<file path="src/rtl/muladd_pkg.sv">
// Shared types and constants for the time-multiplexed multiply-add array.
package muladd_pkg;

  typedef enum logic [1:0] {
    IDLE  = 2'd0,
    ISSUE = 2'd1,
    DRAIN = 2'd2,
    DONE  = 2'd3
  } muladd_state_t;

  localparam int MULADD_PIPE_DEPTH = 3;
  localparam int MULADD_AW = 27;
  localparam int MULADD_BW = 18;
  localparam int MULADD_PW = 48;

  // Accept edge to out_valid, in enabled cycles: one issue per channel plus the pipe.
  function automatic int muladd_latency(input int nch);
    return nch + MULADD_PIPE_DEPTH;
  endfunction

endpackage

</file>
<file path="src/rtl/muladd_tdm_array_if.sv">
// Batch handshake bundle between a kernel (master) and the multiply-add array (slave).
interface muladd_tdm_array_if
  import muladd_pkg::*;
#(
  parameter int NCH = 4,
  parameter int AW  = MULADD_AW,
  parameter int BW  = MULADD_BW,
  parameter int PW  = MULADD_PW
);
  logic              in_valid;
  logic              in_ready;
  logic              acc_mode;
  logic [NCH*AW-1:0] a;
  logic [NCH*BW-1:0] b;
  logic [NCH*PW-1:0] c;
  logic              out_valid;
  logic              out_ready;
  logic [NCH*PW-1:0] dout;
  logic              busy;

  modport master (
    output in_valid, acc_mode, a, b, c, out_ready,
    input  in_ready, out_valid, dout, busy
  );

  modport slave (
    input  in_valid, acc_mode, a, b, c, out_ready,
    output in_ready, out_valid, dout, busy
  );
endinterface

</file>
<file path="src/rtl/muladd_pipe.sv">
// Three-stage signed p = a*b + c with clock enable; valid and tag ride alongside the data.
(* use_dsp = "yes" *)
module muladd_pipe #(
  parameter int AW = 27,
  parameter int BW = 18,
  parameter int PW = 48,
  parameter int TW = 2
) (
  input  logic                 clk,
  input  logic                 rst,
  input  logic                 ce,
  input  logic                 in_valid,
  input  logic [TW-1:0]        in_tag,
  input  logic signed [AW-1:0] a,
  input  logic signed [BW-1:0] b,
  input  logic signed [PW-1:0] c,
  output logic                 out_valid,
  output logic [TW-1:0]        out_tag,
  output logic signed [PW-1:0] p
);
  logic                    s1_v, s2_v, s3_v;
  logic [TW-1:0]           s1_tag, s2_tag, s3_tag;
  logic signed [AW-1:0]    s1_a;
  logic signed [BW-1:0]    s1_b;
  logic signed [PW-1:0]    s1_c, s2_c, s3_p;
  logic signed [AW+BW-1:0] s2_m;

  always_ff @(posedge clk or posedge rst) begin
    if (rst) begin
      s1_v <= 1'b0; s2_v <= 1'b0; s3_v <= 1'b0;
      s1_tag <= '0; s2_tag <= '0; s3_tag <= '0;
      s1_a <= '0; s1_b <= '0; s1_c <= '0;
      s2_m <= '0; s2_c <= '0; s3_p <= '0;
    end else if (ce) begin
      s1_v   <= in_valid;
      s1_tag <= in_tag;
      s1_a   <= a;
      s1_b   <= b;
      s1_c   <= c;
      s2_v   <= s1_v;
      s2_tag <= s1_tag;
      // Both factors widened to the full product width so the multiply is exact.
      s2_m   <= $signed({{BW{s1_a[AW-1]}}, s1_a}) * $signed({{AW{s1_b[BW-1]}}, s1_b});
      s2_c   <= s1_c;
      s3_v   <= s2_v;
      s3_tag <= s2_tag;
      s3_p   <= PW'(s2_m) + s2_c;
    end
  end

  assign out_valid = s3_v;
  assign out_tag   = s3_tag;
  assign p         = s3_p;
endmodule

</file>
<file path="src/rtl/muladd_tdm_array.sv">
// NCH signed a*b+c channels issued one per cycle through a single shared multiply-add pipe,
// with an optional per-channel accumulate mode that feeds back each channel's last result.
module muladd_tdm_array
  import muladd_pkg::*;
#(
  parameter int NCH = 4,
  parameter int AW  = MULADD_AW,
  parameter int BW  = MULADD_BW,
  parameter int PW  = MULADD_PW
) (
  input  logic ap_clk,
  input  logic ap_rst,
  input  logic ap_ce,
  muladd_tdm_array_if.slave bus
);
  localparam int TW = (NCH > 1) ? $clog2(NCH) : 1;

  muladd_state_t        state_reg, state_next;
  logic [TW-1:0]        cnt_reg;
  logic                 mode_reg;
  logic signed [AW-1:0] a_reg   [NCH];
  logic signed [BW-1:0] b_reg   [NCH];
  logic signed [PW-1:0] c_reg   [NCH];
  logic signed [PW-1:0] acc_reg [NCH];
  logic signed [PW-1:0] res_reg [NCH];

  logic                 accept, issue_en, last_issue, last_collect;
  logic signed [PW-1:0] c_sel;
  logic                 pipe_v;
  logic [TW-1:0]        pipe_tag;
  logic signed [PW-1:0] pipe_p;

  assign accept       = bus.in_valid & bus.in_ready;
  assign last_issue   = (cnt_reg == TW'(NCH - 1));
  assign last_collect = pipe_v & (pipe_tag == TW'(NCH - 1));
  assign c_sel        = mode_reg ? acc_reg[cnt_reg] : c_reg[cnt_reg];

  always_ff @(posedge ap_clk or posedge ap_rst) begin
    if (ap_rst) state_reg <= IDLE;
    else if (ap_ce) state_reg <= state_next;
  end

  always_comb begin
    state_next = state_reg;
    unique case (state_reg)
      IDLE:    if (accept) state_next = ISSUE;
      ISSUE:   if (last_issue) state_next = DRAIN;
      DRAIN:   if (last_collect) state_next = DONE;
      DONE:    if (bus.out_ready) state_next = IDLE;
      default: state_next = IDLE;
    endcase
  end

  always_comb begin
    bus.in_ready  = 1'b0;
    bus.out_valid = 1'b0;
    bus.busy      = 1'b1;
    issue_en      = 1'b0;
    unique case (state_reg)
      IDLE: begin
        bus.in_ready = ap_ce;
        bus.busy     = 1'b0;
      end
      ISSUE:   issue_en = 1'b1;
      DONE:    bus.out_valid = 1'b1;
      default: ;
    endcase
  end

  always_ff @(posedge ap_clk or posedge ap_rst) begin
    if (ap_rst) begin
      cnt_reg  <= '0;
      mode_reg <= 1'b0;
      for (int i = 0; i < NCH; i++) begin
        a_reg[i]   <= '0;
        b_reg[i]   <= '0;
        c_reg[i]   <= '0;
        acc_reg[i] <= '0;
        res_reg[i] <= '0;
      end
    end else if (ap_ce) begin
      if (accept) begin
        cnt_reg  <= '0;
        mode_reg <= bus.acc_mode;
        for (int i = 0; i < NCH; i++) begin
          a_reg[i] <= bus.a[i*AW +: AW];
          b_reg[i] <= bus.b[i*BW +: BW];
          c_reg[i] <= bus.c[i*PW +: PW];
        end
      end else if (issue_en) begin
        cnt_reg <= last_issue ? '0 : cnt_reg + 1'b1;
      end
      if (pipe_v) acc_reg[pipe_tag] <= pipe_p;
      // Snapshot the whole batch at once so dout stays put while the next batch runs.
      if (last_collect) begin
        for (int i = 0; i < NCH - 1; i++) res_reg[i] <= acc_reg[i];
        res_reg[NCH-1] <= pipe_p;
      end
    end
  end

  muladd_pipe #(.AW(AW), .BW(BW), .PW(PW), .TW(TW)) u_pipe (
    .clk       (ap_clk),
    .rst       (ap_rst),
    .ce        (ap_ce),
    .in_valid  (issue_en),
    .in_tag    (cnt_reg),
    .a         (a_reg[cnt_reg]),
    .b         (b_reg[cnt_reg]),
    .c         (c_sel),
    .out_valid (pipe_v),
    .out_tag   (pipe_tag),
    .p         (pipe_p)
  );

  for (genvar gi = 0; gi < NCH; gi++) begin : g_pack
    assign bus.dout[gi*PW +: PW] = res_reg[gi];
  end
endmodule

</file>
<file path="src/flat_wrapper.sv">
// flat-port wrapper written by rule: the top's interface ports become plain ports
module muladd_tdm_array_flat import muladd_pkg::*;
#(
  parameter int NCH = 4,
  parameter int AW  = MULADD_AW,
  parameter int BW  = MULADD_BW,
  parameter int PW  = MULADD_PW
)
  (ap_clk, ap_rst, ap_ce, bus_in_valid, bus_acc_mode, bus_a, bus_b, bus_c, bus_out_ready, bus_in_ready, bus_out_valid, bus_dout, bus_busy);
  muladd_tdm_array_if #(.NCH(NCH), .AW(AW), .BW(BW), .PW(PW)) bus_i ();
  input  logic ap_clk;
  input  logic ap_rst;
  input  logic ap_ce;
  input wire logic [$bits(bus_i.in_valid)-1:0] bus_in_valid;
  input wire logic [$bits(bus_i.acc_mode)-1:0] bus_acc_mode;
  input wire logic [$bits(bus_i.a)-1:0] bus_a;
  input wire logic [$bits(bus_i.b)-1:0] bus_b;
  input wire logic [$bits(bus_i.c)-1:0] bus_c;
  input wire logic [$bits(bus_i.out_ready)-1:0] bus_out_ready;
  output wire logic [$bits(bus_i.in_ready)-1:0] bus_in_ready;
  output wire logic [$bits(bus_i.out_valid)-1:0] bus_out_valid;
  output wire logic [$bits(bus_i.dout)-1:0] bus_dout;
  output wire logic [$bits(bus_i.busy)-1:0] bus_busy;
  assign bus_i.in_valid = bus_in_valid;
  assign bus_i.acc_mode = bus_acc_mode;
  assign bus_i.a = bus_a;
  assign bus_i.b = bus_b;
  assign bus_i.c = bus_c;
  assign bus_i.out_ready = bus_out_ready;
  assign bus_in_ready = bus_i.in_ready;
  assign bus_out_valid = bus_i.out_valid;
  assign bus_dout = bus_i.dout;
  assign bus_busy = bus_i.busy;
  muladd_tdm_array #(.NCH(NCH), .AW(AW), .BW(BW), .PW(PW)) u_core (.ap_clk(ap_clk), .ap_rst(ap_rst), .ap_ce(ap_ce), .bus(bus_i));
endmodule
</file>
<file path="config.mk">
export PLATFORM = ihp-sg13g2
export DESIGN_NAME = muladd_tdm_array_flat
export DESIGN_NICKNAME = d
export VERILOG_FILES = /design/src/rtl/muladd_pkg.sv /design/src/rtl/muladd_tdm_array_if.sv /design/src/rtl/muladd_pipe.sv /design/src/rtl/muladd_tdm_array.sv /design/src/flat_wrapper.sv
export SDC_FILE = /design/constraint.sdc
export NUM_CORES = 2
export LEC_CHECK = 0
export BUFFER_PORTS_ARGS = -buffer_cell sg13g2_buf_2
export CORE_ASPECT_RATIO = 0.75
export CORE_MARGIN = 20
export CORE_UTILIZATION = 45
export DETAILED_ROUTE_END_ITERATION = 8
export SYNTH_ARGS = -nofsm -noshare
export SYNTH_HDL_FRONTEND = slang
export SYNTH_SLANG_ARGS = --single-unit
</file>
<file path="constraint.sdc">
create_clock -name ap_clk -period 39.3 [get_ports ap_clk]
set_input_delay 3.93 -clock ap_clk [delete_from_list [all_inputs] [get_ports ap_clk]]
set_output_delay 3.93 -clock ap_clk [all_outputs]
set_load 0.02 [all_outputs]
</file>
Yosys cells after proc, flatten, opt, wreduce, memory -nomap -nowiden
Cells that the tools add are included.

Bits in registers: 1004. Input port bits: 378. Output and inout port bits: 195. Word-level logic and storage cells: 90.

$add $sub $neg: 2. $mul: 1. Magnitude comparators: 3. Equal/unequal tests: 9. Muxes and demuxes: 28. Bitwise operators: 4. Reduce and logical (&&, ||, !) cells: 8.

Operators by type and width (number): 48-bit 2-to-1 mux (6); 48-bit binary-select mux with 2-bit select (2); 192-bit bitwise mux (1); 48-bit demux with 2-bit select (1); 27-bit binary-select mux with 2-bit select (1); 27-bit 2-to-1 mux (2); 45-bit by 48-bit adder with 48-bit output (1); 27-bit by 18-bit multiplier with 45-bit output (1); 18-bit binary-select mux with 2-bit select (1); 18-bit 2-to-1 mux (2); 2-bit 2-to-1 mux (7); 2-bit == test, second input constant (4); 2-bit case mux with 4 select lines (1); 2-bit AND reduction (4); 3-bit greater-or-equal comparator, second input constant (2); 2-bit by 1-bit != test with 1-bit output, second input constant (3); 2-bit NOT with 3-bit output (2); 5-bit AND reduction (1); 1-bit 2-to-1 mux (4); 3-bit by 1-bit < comparator with 1-bit output, second input constant (1); 2-bit by 1-bit adder with 2-bit output, second input constant (1); 1-bit bitwise AND (2); 2-bit by 1-bit == test with 1-bit output, second input constant (1); 2-bit zero test (1); 3 further kinds (3).

Longest topological paths before layout
Word-level depth: 6. Gate-level depth with buffers: 39.

Hierarchy
A second synthesis with hierarchy kept.

Cells, all modules: 6765. Area, all modules: 117903.5 um^2.

By module, submodules not included: muladd_pipe (times used 1, cells each 4942, area each 61038.4 um^2, sequential area each 11904.3 um^2); muladd_tdm_array (times used 1, cells each 1823, area each 56865.0 um^2, sequential area each 34929.0 um^2).

Least setup slack after synthesis
Ideal clock, no wire load.

Path kind: input-to-output. Start point: input ap_ce. End point: output bus_in_ready. Data arrival time: 4.316 ns. Required time: 35.370 ns. Setup slack: 31.054 ns. Stages: 3. Path through: buf_1 -> inv_1 -> nor2_1.

Longest elaborated chain between the ends: 1.

Ends and longest elaborated chain: from (decl) (RTL line flat_wrapper.sv:13) `input logic ap_ce;`; 1-bit 2-to-1 mux (RTL line muladd_tdm_array.sv:59) `unique case (state_reg)`; to (decl) (RTL line flat_wrapper.sv:20) `output wire logic [$bits(bus_i.in_ready)-1:0] bus_in_ready;`.

No other way between the ends.

Worst setup path after layout
Same ends and word-level chain as after synthesis.

==> impl_metrics.env <==
export IMPL_drv_fanout=1
export IMPL_holdBufCountCts=0
export IMPL_drv_cap=0
export IMPL_wirelength_um=250000
export IMPL_die_w_um=640
export IMPL_seq_area_frac_synth_pct=38.6
export IMPL_syn_avg_cell_area_um2=17.0
export IMPL_cp_end_kind="output port"
export IMPL_globalRoutemetal3Util_pct=17.4
export IMPL_overflow=0
export IMPL_arrival_ns=4.53
export IMPL_start_util_pct=45.4
export IMPL_syn_to_final_growth_pct=6.78
export IMPL_cts_root_buf="buf_16"
export IMPL_drtIter0Drc=2598
export IMPL_tightest_slew_ns=0.657
export IMPL_route_detailed_wl_per_inst_um=32.5
export IMPL_cp_data_required_time_ns=35.37
export IMPL_finalMaxSlewViolations=0
export IMPL_routabilityCongestion=0.531
export IMPL_die_h_um=490
export IMPL_antenna_left=0
export IMPL_largest_reg_flops=192
export IMPL_rows=118
export IMPL_port_buffers=572
export IMPL_clkSinkCount=956
export IMPL_cts_resized=0
export IMPL_finalSetupViolations=0
export IMPL_vias=50448
export IMPL_grt_pass1_wl_um=377000
export IMPL_worst_hold_path_type="register to register"
export IMPL_grt_max_degree=17
export IMPL_clockBufferDepth=4
export IMPL_num_antenna_cells=0
export IMPL_groute_layer_metal4_usage_pct=0.0893
export IMPL_ff2ff_setup_slack_ns=33.27
export IMPL_fin_skew_ns=0.0267
export IMPL_grt_pass1_vias=52345
export IMPL_rsz0062_at_grt="no"
export IMPL_yosys_area_top_type="dfrbpq_1"
export IMPL_synth_cell_type_count=39
export IMPL_finalSetupTns_ns=0
export IMPL_cts_made_buffers=169
export IMPL_htreeDepth=5
export IMPL_use_metal2_pct=22.8
export IMPL_top_usage_layer="Metal2"
export IMPL_synth_nets=7526
export IMPL_slew_headroom_pct=73.8
export IMPL_tap_cells=0
export IMPL_grt_usage_pct=9.96
export IMPL_max_freq_ghz=0.118
export IMPL_post_route_min_period_ns=8.46
export IMPL_synth_seq_cells=956
export IMPL_drive_above_1_share_pct=10.4
export IMPL_cp_start_kind="input port"
export IMPL_violations="max-fanout violations"
export IMPL_num_io_pins=573
export IMPL_drt_vias_per_instance=6.56
export IMPL_cts_tree="done"
export IMPL_cts_setup_buffers=0
export IMPL_drc=0
export IMPL_crit_fanout=8
export IMPL_firstDrtPassIters=5
export IMPL_die_area_mm2=0.314
export IMPL_finalNetCount=8064
export IMPL_outcome="finished, violations left"
export IMPL_synth_top_area_share_pct=38.6
export IMPL_fin_crit_sh_pct=21.5
export IMPL_coreArea_mm2=0.267
export IMPL_nFillCells=15003
export IMPL_netlist_instances=7148
export IMPL_ys_top_cells_by_area="dfrbpq_1 39%, mux2_1 13%, xnor2_1 9.2%, nand2_1 4.8%, mux4_1 4.4%"
export IMPL_synth_cell_area_mm2=0.121
export IMPL_dpl_hpwl_um=205000
export IMPL_yosys_warnings=1
export IMPL_hold_viol_final=0
export IMPL_grt_antenna_before_repair=0
export IMPL_path_class="input port to output port"
export IMPL_clkTransAtPathRegs_ns=0.02
export IMPL_insertion_delay_ns=0.43
## cells in the final DEF (no fill, tap or decap), types with 4 or more instances in the layout
cell type and count:
a21oi_2 15, nor3_2 7, mux4_1 141, nand3b_1 16, or2_1 100, and2_1 97, nand2_1 795, nor4_1 13
nand4_1 141, xnor2_1 772, a22oi_1 148, a21oi_1 383, or3_1 38, a21o_1 102, or4_1 4, nand2b_1 105
buf_2 572, nor2b_1 88, buf_1 687, and3_1 32, nor2_1 418, o21ai_1 474, xor2_1 236, dfrbpq_1 956
mux2_1 867, nand2_2 16, nor3_1 55, buf_16 177, inv_1 103, a221oi_1 35, nand3_1 87
## cells by family after synthesis
kind of cell | synth area share (%)
xor gates and xnor gates | 12.0
DFF | 38.6
and+or+nand+nor | 13.9
buffers and inverters | 8.69
muxes | 17.4
AOI/OAI and AO/OA | 9.40
## path summary, 6_finish.rpt
| check | startpoint | endpoint | cells after the start |
|---|---|---|---|
| min in group asynchronous | ap_rst | u_core.c_reg[153] | 2 |
| setup reg to reg | u_core.u_pipe.s1_b[11] | u_core.u_pipe.s2_m[44] | 34 |
| hold reg to reg | u_core.u_pipe.s1_c[43] | u_core.u_pipe.s1_c[43] | 2 |
| setup / recovery | ap_ce | bus_in_ready | 4 |
| max in group asynchronous | ap_rst | u_core.bus.dout[24] | 10 |
| hold / removal | u_core.u_pipe.s1_c[43] | u_core.u_pipe.s1_c[43] | 2 |
## Yosys cell counts
| cell type | number |
|---|---|
| a21o_1 | 102 |
| a21o_2 | 1 |
| a21oi_1 | 383 |
| a21oi_2 | 15 |
| a221oi_1 | 35 |
| a22oi_1 | 148 |
| and2_1 | 97 |
| and3_1 | 32 |
| and3_2 | 2 |
| and4_1 | 3 |
| buf_1 | 603 |
| buf_16 | 30 |
| buf_2 | 89 |
| buf_4 | 61 |
| buf_8 | 109 |
| dfrbpq_1 | 956 |
| inv_1 | 102 |
| mux2_1 | 867 |
| mux4_1 | 141 |
| nand2_1 | 795 |
| nand2_2 | 16 |
| nand2b_1 | 105 |
| nand3_1 | 87 |
| nand3b_1 | 16 |
| nand4_1 | 141 |
| nor2_1 | 418 |
| nor2_2 | 3 |
| nor2b_1 | 88 |
| nor2b_2 | 1 |
| nor3_1 | 55 |
| nor3_2 | 7 |
| nor4_1 | 13 |
| nor4_2 | 3 |
| o21ai_1 | 474 |
| or2_1 | 100 |
| or3_1 | 38 |
| or4_1 | 4 |
| xnor2_1 | 772 |
| xor2_1 | 236 |
## metrics by stage
stage	setup slack, ns	hold slack [ns]	utilization, %	instances	instance area [um^2]
floorplan	19.16	0.268	-	7148	121000
global placement	30.79	0.283	45.5	7515	122000
detailed placement	30.84	0.286	45.5	7515	122000
CTS	30.84	0.268	48.5	7694	130000
global route	30.81	0.298	48.5	7694	130000
finish	30.84	0.295	48.5	7694	130000
## worst max-delay path: stages
cell and delay (ns):
buf_2 0.08, inv_1 0.16, nor2_1 0.20, buf_2 0.16
## cell type report
cell class / instances / area [um^2] / share of cell area, %
Clock inverter: 1 / 5.44 / 0.00420
Multi-Input combinational cell: 5198 / 64100 / 49.4
Sequential cell: 956 / 46800 / 36.1
Clock buffer: 178 / 8050 / 6.21
Timing Repair Buffer: 1259 / 10200 / 7.85
Inverter: 102 / 555 / 0.428
## layer usage
metal	wire [um]	vias to the layer above
Metal5	19	-
Metal4	5400	8
Metal3	118000	893
Metal2	127000	23462
Metal1	-	26085
Power is not shown: default switching activity piles up to over one toggle a cycle in this logic, so the estimate is an artifact.
